File: config.mk
export PLATFORM = asap7
export DESIGN_NAME = vram_arbiter
export DESIGN_NICKNAME = d
export VERILOG_FILES = /design/src/rtl/vram_arbiter.sv
export SDC_FILE = /design/constraint.sdc
export NUM_CORES = 1
export LEC_CHECK = 0
export BUFFER_PORTS_ARGS = -buffer_cell BUFx2_ASAP7_75t_R
export CAP_MARGIN = 25
export CORE_MARGIN = 1
export CORE_UTILIZATION = 30
export CORNER = BC
export DETAILED_ROUTE_END_ITERATION = 8
export PLACE_DENSITY_LB_ADDON = 0.2
export SYNTH_ARGS = -nofsm -noshare
export SYNTH_HDL_FRONTEND = slang
export SYNTH_SLANG_ARGS = --single-unit
export TNS_END_PERCENT = 50
File: constraint.sdc
# times in ps, capacitances in fF
create_clock -name clk -period 115 [get_ports clk]
set_input_delay 5.75 -clock clk [delete_from_list [all_inputs] [get_ports clk]]
set_output_delay 5.75 -clock clk [all_outputs]
set_load 10 [all_outputs]
File: src/rtl/vram_arbiter.sv
// vram_arbiter: arbitrates a pixel-fetch port and a CPU port onto one synchronous VRAM.
// Optional macro VRAM_CPU_SLOT_EN reserves slot 3 of the 4-slot cycle for the CPU.
module vram_arbiter #(
  parameter int ADDR_W = 15
) (
  input  logic              clk,
  input  logic              rst,
  input  logic              line_sync,
  input  logic              pix_req,
  input  logic [ADDR_W-1:0] pix_addr,
  output logic              pix_ack,
  output logic              pix_rvalid,
  output logic [7:0]        pix_rdata,
  input  logic              cpu_req,
  input  logic              cpu_we,
  input  logic [ADDR_W-1:0] cpu_addr,
  input  logic [7:0]        cpu_wdata,
  output logic              cpu_ack,
  output logic              cpu_rvalid,
  output logic [7:0]        cpu_rdata,
  output logic [ADDR_W-1:0] mem_addr,
  output logic              mem_we,
  output logic [7:0]        mem_wdata,
  input  logic [7:0]        mem_rdata
);

  logic [1:0]        slot_r;
  logic              pix_grant_s;
  logic              cpu_grant_s;
  logic              xfer_s;
  logic              cpu_wr_s;
  logic              rd_s;
  logic [ADDR_W-1:0] mem_addr_r;
  logic              mem_we_r;
  logic [7:0]        mem_wdata_r;
  logic              tag1_v_r;
  logic              tag1_cpu_r;
  logic              tag2_v_r;
  logic              tag2_cpu_r;
  logic              pix_rvalid_r;
  logic              cpu_rvalid_r;
  logic [7:0]        pix_rdata_r;
  logic [7:0]        cpu_rdata_r;

  // Free-running slot counter, realigned to 0 by line_sync.
  always_ff @(posedge clk) begin
    if (!rst) begin
      slot_r <= 2'd0;
    end else if (line_sync) begin
      slot_r <= 2'd0;
    end else begin
      slot_r <= slot_r + 2'd1;
    end
  end

  // Grant logic: pixel first, except the CPU-reserved slot when enabled.
  always_comb begin
    pix_grant_s = 1'b0;
    cpu_grant_s = 1'b0;
    if (!rst) begin
      pix_grant_s = 1'b0;
      cpu_grant_s = 1'b0;
    end
`ifdef VRAM_CPU_SLOT_EN
    else if (slot_r == 2'd3) begin
      cpu_grant_s = cpu_req;
      pix_grant_s = pix_req & ~cpu_req;
    end
`endif
    else begin
      pix_grant_s = pix_req;
      cpu_grant_s = cpu_req & ~pix_req;
    end
  end

  assign xfer_s   = pix_grant_s | cpu_grant_s;
  assign cpu_wr_s = cpu_grant_s & cpu_we;
  assign rd_s     = xfer_s & ~cpu_wr_s;

  // VRAM command register; the address holds between transfers.
  always_ff @(posedge clk) begin
    if (!rst) begin
      mem_addr_r  <= '0;
      mem_we_r    <= 1'b0;
      mem_wdata_r <= 8'h00;
    end else begin
      mem_we_r <= cpu_wr_s;
      if (pix_grant_s) begin
        mem_addr_r <= pix_addr;
      end else if (cpu_grant_s) begin
        mem_addr_r <= cpu_addr;
      end
      if (cpu_wr_s) begin
        mem_wdata_r <= cpu_wdata;
      end
    end
  end

  // Read tag pipeline tracks owner until VRAM data is available.
  always_ff @(posedge clk) begin
    if (!rst) begin
      tag1_v_r   <= 1'b0;
      tag1_cpu_r <= 1'b0;
      tag2_v_r   <= 1'b0;
      tag2_cpu_r <= 1'b0;
    end else begin
      tag1_v_r   <= rd_s;
      tag1_cpu_r <= cpu_grant_s;
      tag2_v_r   <= tag1_v_r;
      tag2_cpu_r <= tag1_cpu_r;
    end
  end

  // Return stage: capture read data for its owner; data holds until the next return.
  always_ff @(posedge clk) begin
    if (!rst) begin
      pix_rvalid_r <= 1'b0;
      cpu_rvalid_r <= 1'b0;
      pix_rdata_r  <= 8'h00;
      cpu_rdata_r  <= 8'h00;
    end else begin
      pix_rvalid_r <= tag2_v_r & ~tag2_cpu_r;
      cpu_rvalid_r <= tag2_v_r & tag2_cpu_r;
      if (tag2_v_r && !tag2_cpu_r) begin
        pix_rdata_r <= mem_rdata;
      end
      if (tag2_v_r && tag2_cpu_r) begin
        cpu_rdata_r <= mem_rdata;
      end
    end
  end

  assign pix_ack    = pix_grant_s;
  assign cpu_ack    = cpu_grant_s;
  assign mem_addr   = mem_addr_r;
  assign mem_we     = mem_we_r;
  assign mem_wdata  = mem_wdata_r;
  assign pix_rvalid = pix_rvalid_r;
  assign cpu_rvalid = cpu_rvalid_r;
  assign pix_rdata  = pix_rdata_r;
  assign cpu_rdata  = cpu_rdata_r;

endmodule

File: asap7_excerpts/config.mk
# Some lines of asap7/config.mk
# A value set with ?= is a default, which the design's own settings replace.
export DONT_USE_CELLS          = *x1p*_ASAP7* *xp*_ASAP7*
export DONT_USE_CELLS          += SDF* ICG*
export IO_PLACER_H             ?= M4
export IO_PLACER_V             ?= M5
export MIN_ROUTING_LAYER       ?= M2
export MIN_CLK_ROUTING_LAYER   ?= M4
export MAX_ROUTING_LAYER       ?= M7
File: asap7_excerpts/tech.lef
# Some lines of asap7/lef/asap7_tech_1x_201209.lef
LAYER M2
  TYPE ROUTING ;
  DIRECTION HORIZONTAL ;
  WIDTH 0.018 ;
  PITCH 0.045 0.036 ;
END M2
LAYER M3
  TYPE ROUTING ;
  DIRECTION VERTICAL ;
  PITCH 0.036 ;
  WIDTH 0.018 ;
END M3
LAYER M4
  TYPE ROUTING ;
  DIRECTION HORIZONTAL ;
  PITCH 0.048 ;
  WIDTH 0.024 ;
END M4
LAYER M5
  TYPE ROUTING ;
  DIRECTION VERTICAL ;
  PITCH 0.048 ;
  WIDTH 0.024 ;
END M5
LAYER M6
  TYPE ROUTING ;
  DIRECTION HORIZONTAL ;
  PITCH 0.064 ;
  WIDTH 0.032 ;
END M6
LAYER M7
  TYPE ROUTING ;
  DIRECTION VERTICAL ;
  PITCH 0.064 ;
  WIDTH 0.032 ;
  TYPE ROUTING ;
  DIRECTION VERTICAL ;
END M7
# Some lines of asap7/lef/asap7sc7p5t_28_R_1x_220121a.lef
SITE asap7sc7p5t
  CLASS CORE ;
  SIZE 0.054 BY 0.270 ;
END asap7sc7p5t
File: asap7_excerpts/setRC.tcl
# Some lines of asap7/setRC.tcl
# kohm/um and fF/um, for estimates until the routed wires are extracted.
set_layer_rc -layer M2 -resistance 4.62311E-02 -capacitance 1.84542E-01
set_layer_rc -layer M3 -resistance 3.63251E-02 -capacitance 1.53955E-01
set_layer_rc -layer M4 -resistance 2.03083E-02 -capacitance 1.89434E-01
set_layer_rc -layer M5 -resistance 1.93005E-02 -capacitance 1.71593E-01
set_layer_rc -layer M6 -resistance 1.18619E-02 -capacitance 1.76146E-01
set_layer_rc -layer M7 -resistance 1.25311E-02 -capacitance 1.47030E-01
set_wire_rc -signal -resistance 3.23151E-02 -capacitance 1.73323E-01
set_wire_rc -clock -resistance 5.13971E-02 -capacitance 1.44549E-01
File: asap7_excerpts/cells.lib
/* Excerpt of the cell library that the flow read, with its values unchanged. It holds, for a
   selection of cell families, the type with the most instances after synthesis of run 1. Some cells
   of the worst setup path after synthesis of run 1 are included. Some of that path's arcs have
   their delay table, with only the index points near the path's slews and loads. Of an arc's
   conditions, only those that set its delay on the path are kept. Units and nominal conditions, the
   same in each file, are given once. Everything else is left out. */
/* asap7/lib/NLDM/asap7sc7p5t_INVBUF_RVT_FF_nldm_220122.lib.gz */
library (asap7sc7p5t_INVBUF_RVT_FF_nldm_211120) {
  delay_model : table_lookup;
  capacitive_load_unit (1,ff);
  leakage_power_unit : "1pW";
  time_unit : "1ps";
  voltage_unit : "1V";
  nom_temperature : 0;
  nom_voltage : 0.77;
  operating_conditions (PVT_0P77V_0C) {
    process : 1;
    temperature : 0;
    voltage : 0.77;
  }
  lu_table_template (delay_template_7x7_x1) {
    variable_1 : input_net_transition;
    variable_2 : total_output_net_capacitance;
  }
  cell (BUFx3_ASAP7_75t_R) {
    area : 0.08748;
    pin (Y) {
      direction : output;
      function : "A";
      max_capacitance : 92.16;
      timing () {
        related_pin : "A";
        timing_sense : positive_unate;
        timing_type : combinational;
        cell_fall (delay_template_7x7_x1) {
          index_1 ("10, 20");
          index_2 ("2.88, 5.76, 11.52, 23.04");
          values ( \
            "15.4008, 18.1104, 22.91, 31.9999", \
            "18.4813, 21.196, 26.0084, 35.091" \
          );
        }
      }
    }
    pin (A) {
      direction : input;
      capacitance : 0.693513;
      rise_capacitance : 0.693366;
      fall_capacitance : 0.693513;
    }
  }
  cell (BUFx4f_ASAP7_75t_R) {
    area : 0.11664;
    pin (Y) {
      direction : output;
      function : "A";
      max_capacitance : 184.32;
      timing () {
        related_pin : "A";
        timing_sense : positive_unate;
        timing_type : combinational;
        cell_fall (delay_template_7x7_x1) {
          index_1 ("10, 20");
          index_2 ("5.76, 11.52");
          values ( \
            "16.6978, 20.4654", \
            "19.7144, 23.497" \
          );
        }
      }
    }
    pin (A) {
      direction : input;
      capacitance : 1.08995;
      rise_capacitance : 1.08995;
      fall_capacitance : 1.08939;
    }
  }
  cell (INVx1_ASAP7_75t_R) {
    area : 0.04374;
    leakage_power () {
      value : 32.6162;
    }
    pin (Y) {
      direction : output;
      function : "!A";
      max_capacitance : 46.08;
    }
    pin (A) {
      direction : input;
      capacitance : 0.683716;
      rise_capacitance : 0.683678;
      fall_capacitance : 0.683716;
    }
  }
}
/* asap7/lib/NLDM/asap7sc7p5t_OA_RVT_FF_nldm_211120.lib.gz */
library (asap7sc7p5t_OA_RVT_FF_nldm_211120) {
  lu_table_template (delay_template_7x7_x1) {
    variable_1 : input_net_transition;
    variable_2 : total_output_net_capacitance;
  }
  cell (OA211x2_ASAP7_75t_R) {
    area : 0.11664;
    pin (Y) {
      direction : output;
      function : "(A1 * B * C) + (A2 * B * C)";
      max_capacitance : 92.16;
      timing () {
        related_pin : "B";
        timing_sense : positive_unate;
        timing_type : combinational;
        when : "(A1 * A2 * C)";
        cell_fall (delay_template_7x7_x1) {
          index_1 ("5, 10");
          index_2 ("1.44, 2.88");
          values ( \
            "25.5709, 28.4498", \
            "27.1545, 30.0301" \
          );
        }
      }
    }
    pin (A1) {
      direction : input;
      capacitance : 0.541166;
      rise_capacitance : 0.536639;
      fall_capacitance : 0.541166;
    }
    pin (A2) {
      direction : input;
      capacitance : 0.570419;
      rise_capacitance : 0.570067;
      fall_capacitance : 0.570419;
    }
    pin (B) {
      direction : input;
      capacitance : 0.437017;
      rise_capacitance : 0.437017;
      fall_capacitance : 0.430291;
    }
    pin (C) {
      direction : input;
      capacitance : 0.447261;
      rise_capacitance : 0.447261;
      fall_capacitance : 0.439142;
    }
  }
  cell (OA21x2_ASAP7_75t_R) {
    area : 0.10206;
    leakage_power () {
      value : 118.393;
    }
    pin (Y) {
      direction : output;
      function : "(A1 * B) + (A2 * B)";
      max_capacitance : 92.16;
    }
    pin (A1) {
      direction : input;
      capacitance : 0.618357;
      rise_capacitance : 0.61012;
      fall_capacitance : 0.618357;
    }
    pin (A2) {
      direction : input;
      capacitance : 0.64849;
      rise_capacitance : 0.64849;
      fall_capacitance : 0.648421;
    }
    pin (B) {
      direction : input;
      capacitance : 0.636321;
      rise_capacitance : 0.636321;
      fall_capacitance : 0.629252;
    }
  }
}
/* asap7/lib/NLDM/asap7sc7p5t_SIMPLE_RVT_FF_nldm_211120.lib.gz */
library (asap7sc7p5t_SIMPLE_RVT_FF_nldm_250407) {
  lu_table_template (delay_template_7x7) {
    variable_1 : input_net_transition;
    variable_2 : total_output_net_capacitance;
  }
  cell (OR3x1_ASAP7_75t_R) {
    area : 0.08748;
    pin (Y) {
      direction : output;
      function : "(A) + (B) + (C)";
      max_capacitance : 46.08;
      timing () {
        related_pin : "B";
        timing_sense : positive_unate;
        timing_type : combinational;
        cell_fall (delay_template_7x7) {
          index_1 ("5, 10, 20");
          index_2 ("0.72, 1.44");
          values ( \
            "19.2169, 21.7814", \
            "20.2748, 22.8326", \
            "22.4748, 25.0305" \
          );
        }
      }
    }
    pin (A) {
      direction : input;
      capacitance : 0.653695;
      rise_capacitance : 0.653695;
      fall_capacitance : 0.652467;
    }
    pin (B) {
      direction : input;
      capacitance : 0.613187;
      rise_capacitance : 0.60146;
      fall_capacitance : 0.613187;
    }
    pin (C) {
      direction : input;
      capacitance : 0.646268;
      rise_capacitance : 0.633163;
      fall_capacitance : 0.646268;
    }
  }
}
/* asap7/lib/NLDM/asap7sc7p5t_SEQ_RVT_FF_nldm_220123.lib */
library (asap7sc7p5t_SEQ_RVT_FF_nldm_220123) {
  lu_table_template (delay_template_7x7) {
    variable_1 : input_net_transition;
    variable_2 : total_output_net_capacitance;
  }
  cell (DFFHQNx1_ASAP7_75t_R) {
    area : 0.2916;
    leakage_power () {
      value : 150.698;
    }
    pin (QN) {
      direction : output;
      function : "IQN";
      max_capacitance : 46.08;
      timing () {
        related_pin : "CLK";
        timing_sense : non_unate;
        timing_type : rising_edge;
        cell_fall (delay_template_7x7) {
          index_1 ("5, 10, 20");
          index_2 ("0.72, 1.44, 2.88");
          values ( \
            "32.221, 35.789, 41.5655", \
            "33.746, 37.3171, 43.095", \
            "36.461, 40.0331, 45.8049" \
          );
        }
      }
    }
    pin (CLK) {
      direction : input;
      capacitance : 0.52201;
      rise_capacitance : 0.517449;
      fall_capacitance : 0.52201;
    }
    pin (D) {
      direction : input;
      capacitance : 0.62135;
      rise_capacitance : 0.62135;
      fall_capacitance : 0.619256;
    }
    ff (IQN,IQNN) {
      clocked_on : "CLK";
      next_state : "!D";
    }
  }
}
The excerpt's cells in the synthesized netlist of run 1
Cells by type: INVx1 (count 48, area 2.100 sq um); DFFHQNx1 (count 46, area 13.414 sq um); OA21x2 (count 30, area 3.062 sq um); OA211x2 (count 23, area 2.683 sq um); OR3x1 (count 17, area 1.487 sq um); BUFx3 (count 3, area 0.262 sq um); BUFx4f (count 1, area 0.117 sq um); types not in the excerpt (10) (count 67, area 5.919 sq um); all cells (count 235, area 29.043 sq um).

Worst setup path after synthesis of run 1, arc by arc
OpenSTA, ideal clock, no wires.

Kind: register to register. Launch clock arrival: 0.0 ps.

Arc by arc: DFFHQNx1 (pins CLK->QN, edge in and out rise->fall, slew at the input 0.0 ps, load 0.69 fF, cell delay 30.6 ps, output arrival 30.6 ps); BUFx3 (pins A->Y, edge in and out fall->fall, slew at the input 12.7 ps, load 6.09 fF, cell delay 19.2 ps, output arrival 49.8 ps); BUFx4f (pins A->Y, edge in and out fall->fall, slew at the input 13.4 ps, load 6.13 fF, cell delay 18.0 ps, output arrival 67.7 ps); OR3x1 (pins B->Y, edge in and out fall->fall, slew at the input 11.1 ps, load 0.43 fF, cell delay 19.5 ps, output arrival 87.2 ps); OA211x2 (pins B->Y, edge in and out fall->fall, slew at the input 7.6 ps, load 0.62 fF, cell delay 24.8 ps, output arrival 112.0 ps).

Arrival time: 112.0 ps. Required time: 104.9 ps. Setup slack: -7.1 ps.

==> results_dict.tcl, run 1 <==
set metrics [dict create \
    pwr_density_nw_per_um2 33330 \
    io-pin-count 96 \
    detailedPlacementHpwl_microns 496.8 \
    synth_top_area_cell "DFFHQNx1_ASAP7_75t_R" \
    maximum_number_of_pins_on_one_net_before_global_route_repair 31 \
    grt_pass1_vias 2776 \
    cts_max_level 2 \
    syn-instance-count 235 \
    outcome "finished, violations left" \
    postRouteAntennaNets 0 \
    design.final.nets 459 \
    hold_violations 0 \
    final-setup-viol-count 58 \
    n_antenna_cell 0 \
    dieHeight_microns 11.84 \
    dr.max_layer_used "M5" \
    start_kind "register" \
    startpoint "tag2_cpu_r$_SDFF_PN0_" \
    clock_sink_count 46 \
    grt.total_usage_pct 6.288 \
    maxCapViolations 0 \
    timing_worst_slew_pin_value_ps 45.55 \
    timing.final.ws_setup_ps -9.158 \
    floorplan.die_area_sq_um 140.2 \
    synth-seq-area-share_pct 46.18 \
    r2r-start "tag2_cpu_r$_SDFF_PN0_" \
    finish.instance_area_sq_um 48.52 \
    crit_arrival_ps 166 \
    syn_nets 287 \
    flop_to_flop_setup_slack_ps -9 \
    detail_route.first_pass.iterations 3 \
    yosys.area.top_type_share_pct 46.18 \
    fp.dieW_microns 11.84 \
    final_worst_path_cycle_share_pct 108.0 \
    hold_end "mem_addr[0]$_SDFFE_PN0P_" \
    worst_clk_skew_ps 3.615 \
    failed_checks "setup timing" \
    synth-seq-cells 46 \
    synth_top_cells_by_area "DFFHQNx1_ASAP7_75t_R 46%, OA21x2_ASAP7_75t_R 11%, OA211x2_ASAP7_75t_R 9.2%" \
    clk-insertion-delay-late_ps 43 \
    dominantRegCellSynth "DFFHQNx1_ASAP7_75t_R" \
    timing.critical_path.to_type "register" \
    detail_route.drc_violations 0 \
    timing.critical_path.required_ps 157 \
    ys_types 17 \
    synthesis_to_layout_area_growth_pct 67.07 \
    min-delay-start "cpu_addr[0]" \
    routed_wire_length_per_instance_microns 1.481 \
    drt-m2-wl_microns 250 \
    cts_max_path_buffers 2 \
    detailroute.wirelength.m4_microns 75 \
    detailroute.wirelength.m3_microns 330 \
    instance_area_after_placement_sq_um 38.01 \
    overflow 0 \
    via_count 2651 \
    core_sq_um 95.00 \
    vdd_drop_max_mv 8.676 \
    place.port_buffers 94 \
    critical_path_class "register to register" \
    static_leakage_nw 33.73 \
    hp-class "primary input to register" \
    cts_tree "done" \
    rows 36 \
    post_place_setup_slack_ps -12.24 \
    start_util_pct 30.57 \
    yosys.cell_count.top_type "INVx1_ASAP7_75t_R" \
    sum_of_routed_wire_length_over_all_layers_microns 711 \
    whs_path_depth 4 \
    synth-async-reset-ratio_pct 0 \
    syn_area_sq_um 29.04 \
    drt_iter0_drc 42 \
    cts_root_buf "BUFx2_ASAP7_75t_R" \
    rr_worst_depth 4 \
    clk_pin_slew_ps 36 \
    synthesis.yosys.warnings 1 \
    vias_per_cell 5.523 \
    drive_above_1_share_pct 70.59 \
    cts-buffers-inserted 5 \
    slew_headroom_pct 85.77 \
    grt_pass1_wl_microns 1150 \
    setup_repair_after_global_routing_missed_its_margin "yes" \
    synth_area_per_cell_sq_um 0.1236 \
    slew_viol_final 0 \
    path_max_fanout 5 \
    min_period_ps 124.2 \
    place_congestion 0.5186 \
    synth_commonest_cells "48 x INVx1_ASAP7_75t_R, 46 x DFFHQNx1_ASAP7_75t_R, 30 x OA21x2_ASAP7_75t_R" \
    critical_path.reg2reg.endpoint "cpu_rdata[5]$_SDFFE_PN0P_" \
    fmax_achieved_mhz 8054 \
]
## cell usage in the layout, fill, tap and decap left out, drive strengths merged
cell,n
OA211,23
OR2,1
CKINVDC,1
AND5,1
AND3,5
AND2,22
OR4,7
DFFHQN,46
OA21,30
AO21,17
OR3,17
BUF,188
INV,50
## metrics by stage
| stage | hold WS, ps | utilization [%] | total power [mW] | std cells | setup TNS [ps] |
|---|---|---|---|---|---|
| 2_1_floorplan | 8.714 | - | 0.9117 | 235 | -61.69 |
| 3_3_place_gp | 24.28 | 40.01 | 1.002 | 397 | -175.0 |
| 3_5_place_dp | 24.34 | 40.01 | 1.001 | 397 | -167.1 |
| 4_1_cts | 0.1958 | 50.66 | 1.620 | 478 | -298.9 |
| 5_1_grt | 0.04131 | 51.07 | 1.659 | 480 | -521.5 |
| 6_report | 1.343 | 51.07 | 1.617 | 480 | -234.5 |
## final cells by class
class | instances | area [sq um]
clock buffer | 7 | 1.239
clock inverter | 1 | 0.3208
inverter | 50 | 2.552
fill | 506 | 46.48
sequential | 46 | 13.41
tap | 72 | 2.100
timing repair buffer | 181 | 16.90
multi-input combinational | 123 | 12.00
## worst max-delay path by stage
stage,end,depth (start not counted)
finish,cpu_rdata[5]$_SDFFE_PN0P_,4
CTS,cpu_rdata[0]$_SDFFE_PN0P_,4
floorplan,pix_rdata[0]$_SDFFE_PN0P_,4
global placement,pix_rdata[6]$_SDFFE_PN0P_,3
detailed placement,pix_rdata[0]$_SDFFE_PN0P_,3
global route,cpu_rdata[0]$_SDFFE_PN0P_,4
## worst max-delay path, stage by stage (launching register included)
cell                  delay, ps
DFFHQNx1_ASAP7_75t_R         49
BUFx6f_ASAP7_75t_R           18
BUFx6f_ASAP7_75t_R           13
OR3x1_ASAP7_75t_R            18
OA211x2_ASAP7_75t_R          26
## cell families after synthesis
kind of cell           synth area share, %
AO/OA/AOI/OAI                        24.90
buffers and inverters                12.50
flip-flops                           46.18
AND/OR/NAND/NOR                      16.42
## what timing repair did
action                                 CTS  global route
resized for setup                      132            15
hold buffers                            71             0
setup endpoints to repair               58            58
setup buffers                            2             2
endpoints found under the hold margin   36             0
## per-layer routing
layer / up-vias / GRT usage (%)
M1: 1114 / -
M2: 1339 / 11.55
M3: 142 / 12.96
M4: 56 / 3.548
M5: 0 / 2.771
M6: 0 / 0
M7: - / 0
## registers in the layout, summed over array words and instances (netlist names)
name and cells:
cpu_rdata 8, cpu_rvalid 1, mem_addr 15, mem_wdata 8, mem_we 1, pix_rdata 8, pix_rvalid 1, tag1_cpu_r 1
tag1_v_r 1, tag2_cpu_r 1, tag2_v_r 1
## power by group
group / internal [mW] / switching (mW)
clock network: 0.302 / 0.227
logic: 0.225 / 0.216
registers: 0.634 / 0.0128
No activity file was read; power rests on OpenSTA's default activity.
==> inputs of run 2 (changes only) <==
==> constraint.sdc (replaced) <==
# times in ps, capacitances in fF
create_clock -name clk -period 120 [get_ports clk]
set_input_delay 6 -clock clk [delete_from_list [all_inputs] [get_ports clk]]
set_output_delay 6 -clock clk [all_outputs]
set_load 10 [all_outputs]
==> run 2 against run 1 <==
Clock power down 16%. Largest cell class unchanged. Design area fell by 1.9%. Critical path depth down 1. Critical path type unchanged. Utilization decreased by 0.95 points. Total power fell by 8.6%. Clock-buffer cell count up 1. Register-to-register slack better by 10 ps. The run now ends clean.
==> results_dict.tcl, run 2 (synthesis results as in run 1) <==
set metrics [dict create \
    via_count 2545 \
    grt.total_usage_pct 6.068 \
    p_sw_mw 0.4150 \
    timing.critical_path.required_ps 161 \
    grt_pass1_wl_microns 1097 \
    detailroute.wirelength.m4_microns 88 \
    grt_pass1_vias 2566 \
    cts-buffers-inserted 5 \
    critical_path.cell_chain "BUFx3, OR3x1, OA211x2" \
    critical_path.reg2reg.endpoint "cpu_rdata[4]$_SDFFE_PN0P_" \
    detail_route.first_pass.iterations 3 \
    cts_max_level 2 \
    n_antenna_cell 0 \
    hold_slack_ps 1.523 \
    hold_violations 0 \
    floorplan.die_area_sq_um 140.2 \
    place_congestion 0.5294 \
    slew_viol_final 0 \
    outcome "completed" \
    path_max_fanout 5 \
    core_sq_um 95.00 \
    flop_to_flop_setup_slack_ps 1 \
    maxCapViolations 0 \
    startpoint "tag2_cpu_r$_SDFF_PN0_" \
    internal-power_mw 1.064 \
    fp.dieW_microns 11.84 \
    crit_arrival_ps 160 \
    instance_area_after_placement_sq_um 37.95 \
    place.port_buffers 94 \
    worst_clk_skew_ps 3.567 \
    pwr-share-clk_pct 29.9 \
    routed_wire_length_per_instance_microns 1.494 \
    vdd_drop_max_mv 9.007 \
    cpMaxStageDelayCell "DFFHQNx2_ASAP7_75t_R" \
    finish.instance_area_sq_um 47.62 \
    clock_sink_count 46 \
    postRouteAntennaNets 0 \
    power.share.sequential_pct 41.9 \
    sum_of_routed_wire_length_over_all_layers_microns 708 \
    maximum_number_of_pins_on_one_net_before_global_route_repair 26 \
    pwr_density_nw_per_um2 31060 \
    start_kind "register" \
    fmax_achieved_mhz 8422 \
    static_leakage_nw 32.94 \
    drt-m2-wl_microns 267 \
    detailroute.wirelength.m3_microns 320 \
    cts_tree "done" \
    tns_ps 0 \
    drt_iter0_drc 51 \
    hp-class "primary input to register" \
    r2r-start "tag2_cpu_r$_SDFF_PN0_" \
    final-setup-viol-count 0 \
    timing_worst_slew_pin_value_ps 45.68 \
    power.share.switching_pct 28.07 \
    drive_above_1_share_pct 69.90 \
    setup_repair_after_global_routing_missed_its_margin "yes" \
    cts_max_path_buffers 2 \
    synthesis_to_layout_area_growth_pct 63.96 \
    min-delay-start "cpu_addr[6]" \
    detailedPlacementHpwl_microns 501.6 \
    mostFrequentLayoutCells "120 x BUFx2_ASAP7_75t_R, 47 x BUFx6f_ASAP7_75t_R, 45 x DFFHQNx1_ASAP7_75t_R" \
    min_period_ps 118.7 \
    worst_setup_path_endpoint "cpu_rdata[4]$_SDFFE_PN0P_" \
    overflow 0 \
    io-pin-count 96 \
    largest_reg_flops 15 \
    rows 36 \
    final_cell_count_no_fill 474 \
    utilization_after_layout_pct 50.12 \
    design.final.nets 453 \
    detail_route.drc_violations 0 \
    placedCellCount 397 \
    cp_slowest_stage_delay_ps 53 \
    slew_headroom_pct 85.73 \
    timing.critical_path.to_type "register" \
    start_util_pct 30.57 \
    dieHeight_microns 11.84 \
    final_worst_path_cycle_share_pct 98.95 \
    comb_power_share_pct 28.2 \
    dr.max_layer_used "M5" \
    critical_path_class "register to register" \
    vias_per_cell 5.369 \
    rr_worst_depth 3 \
    clk-insertion-delay-late_ps 41 \
    cts_root_buf "BUFx2_ASAP7_75t_R" \
    layout.cells.most_common "BUFx2_ASAP7_75t_R" \
    clk_pin_slew_ps 32 \
]
==> run 2: cell types whose count changed in the layout (fill, tap and decap cells not counted), moves of 2 or more <==
cell	change
BUFx6f_ASAP7_75t_R	-2
BUFx2_ASAP7_75t_R	-8
INVx1_ASAP7_75t_R	+2
BUFx3_ASAP7_75t_R	+4
==> run 2: repair_timing <==
action | CTS | global route
hold buffers | 52 | 11
resized for setup | 72 | 74
setup buffers | 0 | 6
hold endpoints to repair | 28 | 11
setup endpoints to repair | 50 | 46
==> run 2: power groups by stage <==
stage | Clock (mW) | Combinational, mW | Sequential, mW
3_5_place_dp | 0 | 0.321 | 0.638
4_1_cts | 0.450 | 0.383 | 0.617
6_report | 0.442 | 0.418 | 0.619
3_3_place_gp | 0 | 0.321 | 0.638
2_1_floorplan | 0 | 0.237 | 0.637
5_1_grt | 0.466 | 0.432 | 0.621
==> run 2: critical path: cells and delay by family, from the launching register on <==
kind            cells  cell delay (ps)
buf+inv             1               20
flops               1               53
compound gates      1               26
simple gates        1               19
==> run 2: metrics by stage <==
stage	total power [mW]	worst slack, ps
2_1_floorplan	0.8737	-0.1463
3_3_place_gp	0.9593	-10.47
3_5_place_dp	0.9593	-11.87
4_1_cts	1.449	0.002484
5_1_grt	1.519	-3.836
6_report	1.479	1.257
==> run 2: worst min path at each step <==
stage | slack [ps] | to | depth (start not counted)
finish | 2 | mem_addr[6]$_SDFFE_PN0P_ | 4
global route | 0.04 | pix_rdata[1]$_SDFFE_PN0P_ | 3
CTS | 0.003 | mem_addr[10]$_SDFFE_PN0P_ | 4
detailed placement | 25 | mem_we$_SDFF_PN0_ | 2
global placement | 24 | mem_we$_SDFF_PN0_ | 2
floorplan | 9 | mem_we$_SDFF_PN0_ | 1
==> run 2: layout make-up <==
type	count	area, sq um
Clock buffer	8	1.152
Timing Repair Buffer	175	16.37
Inverter	50	2.508
Multi-Input combinational cell	123	12.06
Fill cell	498	47.39
Tap cell	72	2.100
Sequential cell	46	13.43
==> run 2: per-layer routing <==
layer | track usage (%) | vias up
M1 | - | 1102
M2 | 11.67 | 1252
M3 | 12.01 | 147
M4 | 4.304 | 44
M5 | 1.837 | 0
M6 | 0 | 0
M7 | 0 | -
==> inputs of run 3 (changes only) <==
--- a/config.mk
+++ b/config.mk
@@ -5,12 +5,14 @@
 export SDC_FILE = /design/constraint.sdc
 export NUM_CORES = 1
 export LEC_CHECK = 0
+export ABC_AREA = 1
 export BUFFER_PORTS_ARGS = -buffer_cell BUFx2_ASAP7_75t_R
 export CAP_MARGIN = 25
 export CORE_MARGIN = 1
 export CORE_UTILIZATION = 30
 export CORNER = BC
 export DETAILED_ROUTE_END_ITERATION = 8
+export HOLD_SLACK_MARGIN = 8.0
 export PLACE_DENSITY_LB_ADDON = 0.2
 export SYNTH_ARGS = -nofsm -noshare
 export SYNTH_HDL_FRONTEND = slang
==> run 3 against run 2 <==
The run now ends with setup timing unresolved. Area after synthesis rose by 11%. Worst hold slack improved by 7.1 ps. Design area is 19% higher. Wire length is 12% higher. Combinational power increased by 20%. Clock skew about the same. Total power is 4.5% lower. Synthesized cell count rose by 12%. Non-clock buffer count up 83. Setup slack got worse by 3.1 ps. Sequential cell count did not move. Critical path type unchanged.
==> results_dict.tcl, run 3 <==
set metrics [dict create \
    slew_headroom_pct 74.17 \
    flop_to_flop_setup_slack_ps -2 \
    final_cell_count_no_fill 592 \
    vdd_drop_max_mv 9.360 \
    cts_root_buf "BUFx2_ASAP7_75t_R" \
    detail_route.first_pass.iterations 3 \
    clk-insertion-delay-late_ps 41 \
    overflow 0 \
    synth-async-reset-ratio_pct 0 \
    cts_max_path_buffers 2 \
    n_antenna_cell 0 \
    synth_top_cells_by_area "DFFHQNx1_ASAP7_75t_R 42%, AOI21x1_ASAP7_75t_R 19%, INVx1_ASAP7_75t_R 9.6%" \
    hold_end "mem_addr[11]$_SDFFE_PN0P_" \
    whs_path_depth 6 \
    slew_viol_final 0 \
    failed_checks "setup timing" \
    cts_max_level 2 \
    maxCapViolations 0 \
    drt-m2-wl_microns 283 \
    start_util_pct 30.42 \
    dominantRegCellSynth "DFFHQNx1_ASAP7_75t_R" \
    io-pin-count 96 \
    place_congestion 0.5004 \
    synth-seq-cells 46 \
    yosys.cell_count.top_type "INVx1_ASAP7_75t_R" \
    clock_sink_count 46 \
    detail_route.drc_violations 0 \
    utilization_after_layout_pct 53.76 \
    start_kind "register" \
    hp-class "primary input to register" \
    largest_reg_flops 15 \
    sum_of_routed_wire_length_over_all_layers_microns 791 \
    post-layout-total-power_mw 1.413 \
    path_max_fanout 6 \
    synthesis_to_layout_area_growth_pct 76.72 \
    design.final.nets 567 \
    vias_per_cell 5.171 \
    syn_nets 315 \
    crit_arrival_ps 155 \
    place.port_buffers 94 \
    setup_repair_after_global_routing_missed_its_margin "yes" \
    grt_pass1_wl_microns 1235 \
    syn-instance-count 263 \
    pwr_density_nw_per_um2 24830 \
    r2r-start "tag2_cpu_r$_SDFF_PN0_" \
    drive_above_1_share_pct 60.08 \
    yosys.area.top_type_share_pct 41.67 \
    hold_slack_ps 8.647 \
    detailedPlacementHpwl_microns 525.4 \
    finish.instance_area_sq_um 56.89 \
    timing_worst_slew_pin_value_ps 82.64 \
    drt_iter0_drc 19 \
    synth_top_area_cell "DFFHQNx1_ASAP7_75t_R" \
    timing.critical_path.required_ps 153 \
    dieHeight_microns 12.36 \
    worst_clk_skew_ps 3.599 \
    rows 38 \
    syn_area_sq_um 32.19 \
    critical_path.reg2reg.endpoint "cpu_rdata[1]$_SDFFE_PN0P_" \
    timing.final.ws_setup_ps -1.815 \
    maximum_number_of_pins_on_one_net_before_global_route_repair 18 \
    postRouteAntennaNets 0 \
    rr_worst_depth 4 \
    grt.total_usage_pct 6.168 \
    layout.cells.most_common "BUFx2_ASAP7_75t_R" \
    floorplan.die_area_sq_um 152.7 \
    synth-seq-area-share_pct 41.67 \
    final.fill_count 573 \
    outcome "finished, violations left" \
    final_worst_path_cycle_share_pct 101.5 \
    mostFrequentLayoutCells "193 x BUFx2_ASAP7_75t_R, 52 x AOI21x1_ASAP7_75t_R, 51 x INVx1_ASAP7_75t_R" \
    via_count 3061 \
    core_sq_um 105.8 \
    critical_path_class "register to register" \
    synth_area_per_cell_sq_um 0.1224 \
    detailroute.wirelength.m3_microns 398 \
    static_leakage_nw 36.57 \
    routed_wire_length_per_instance_microns 1.336 \
    clk_pin_slew_ps 34 \
    min_period_ps 121.8 \
    synth_commonest_cells "71 x INVx1_ASAP7_75t_R, 52 x AOI21x1_ASAP7_75t_R, 46 x DFFHQNx1_ASAP7_75t_R" \
    grt_pass1_vias 3027 \
    cts-buffers-inserted 5 \
    fp.dieW_microns 12.36 \
    timing.critical_path.to_type "register" \
    synthesis.yosys.warnings 1 \
    final-setup-viol-count 7 \
    hold_violations 0 \
    instance_area_after_placement_sq_um 41.87 \
    fmax_achieved_mhz 8209 \
    placedCellCount 436 \
    detailroute.wirelength.m4_microns 59 \
    min-delay-start "pix_addr[11]" \
    cts_tree "done" \
    ys_types 16 \
]
[run 3: power by group]
group	leakage, nW	switching, mW	internal [mW]
logic	28.6	0.256	0.243
clock network	0.402	0.203	0.0870
registers	7.53	0.0145	0.609
total	36.6	0.473	0.939
[run 3: how the worst max path moves through the flow]
stage          slack [ps]                 startpoint                         to
6_report               -2      tag2_cpu_r$_SDFF_PN0_  cpu_rdata[1]$_SDFFE_PN0P_
5_1_grt                -7  mem_addr[10]$_SDFFE_PN0P_               mem_addr[10]
4_1_cts                -4   mem_addr[3]$_SDFFE_PN0P_                mem_addr[3]
3_5_place_dp           -4        tag2_v_r$_SDFF_PN0_  pix_rdata[2]$_SDFFE_PN0P_
3_3_place_gp           -3        tag2_v_r$_SDFF_PN0_  pix_rdata[6]$_SDFFE_PN0P_
2_1_floorplan         -11        tag2_v_r$_SDFF_PN0_  pix_rdata[5]$_SDFFE_PN0P_
[run 3: final cells by class]
type                            instances  area, sq um  share of cell area [%]
Multi-Input combinational cell        131        14.51                   25.50
Clock inverter                          2       0.1458                  0.2563
Tap cell                               76        2.216                   3.895
Clock buffer                            6       0.4811                  0.8457
Sequential cell                        46        13.43                   23.60
Inverter                               73        3.514                   6.176
Timing Repair Buffer                  258        22.60                   39.72
[run 3: timing repair]
action | CTS | global route
gates resized for setup | 125 | 23
setup buffers | 2 | 8
hold endpoints to repair | 43 | 31
hold buffers | 104 | 33
endpoints found under the setup margin | 50 | 56
cloned | 0 | 1
pin swaps | 8 | 3
[run 3: logic make-up after synthesis]
logic type             after synthesis  share of synthesized area [%]
and+or+nand+nor                     22                          8.197
buffers and inverters               87                          14.18
AOI/OAI and AO/OA                  108                          35.96
DFF                                 46                          41.67
[run 3: metrics by stage]
stage	worst slack, ps	TNS (ps)
2_1_floorplan	-10.59	-37.16
3_3_place_gp	-2.586	-19.26
3_5_place_dp	-4.413	-32.59
4_1_cts	-3.798	-10.10
5_1_grt	-6.694	-160.5
6_report	-1.815	-3.957
[run 3: critical path, stage by stage, from the launching register on]
cell	delay, ps
DFFHQNx2_ASAP7_75t_R	55
NOR2x2_ASAP7_75t_R	11
BUFx3_ASAP7_75t_R	19
AOI21x1_ASAP7_75t_R	10
OA21x2_ASAP7_75t_R	17
[run 3: metal layers]
metal	track usage, %	vias up	share of wire (%)
M6	0	0	0
M3	12.95	141	50
M1	-	1326	-
M2	12.04	1536	36
M7	0	-	0
M5	2.655	0	6.2
M4	2.434	58	7.5
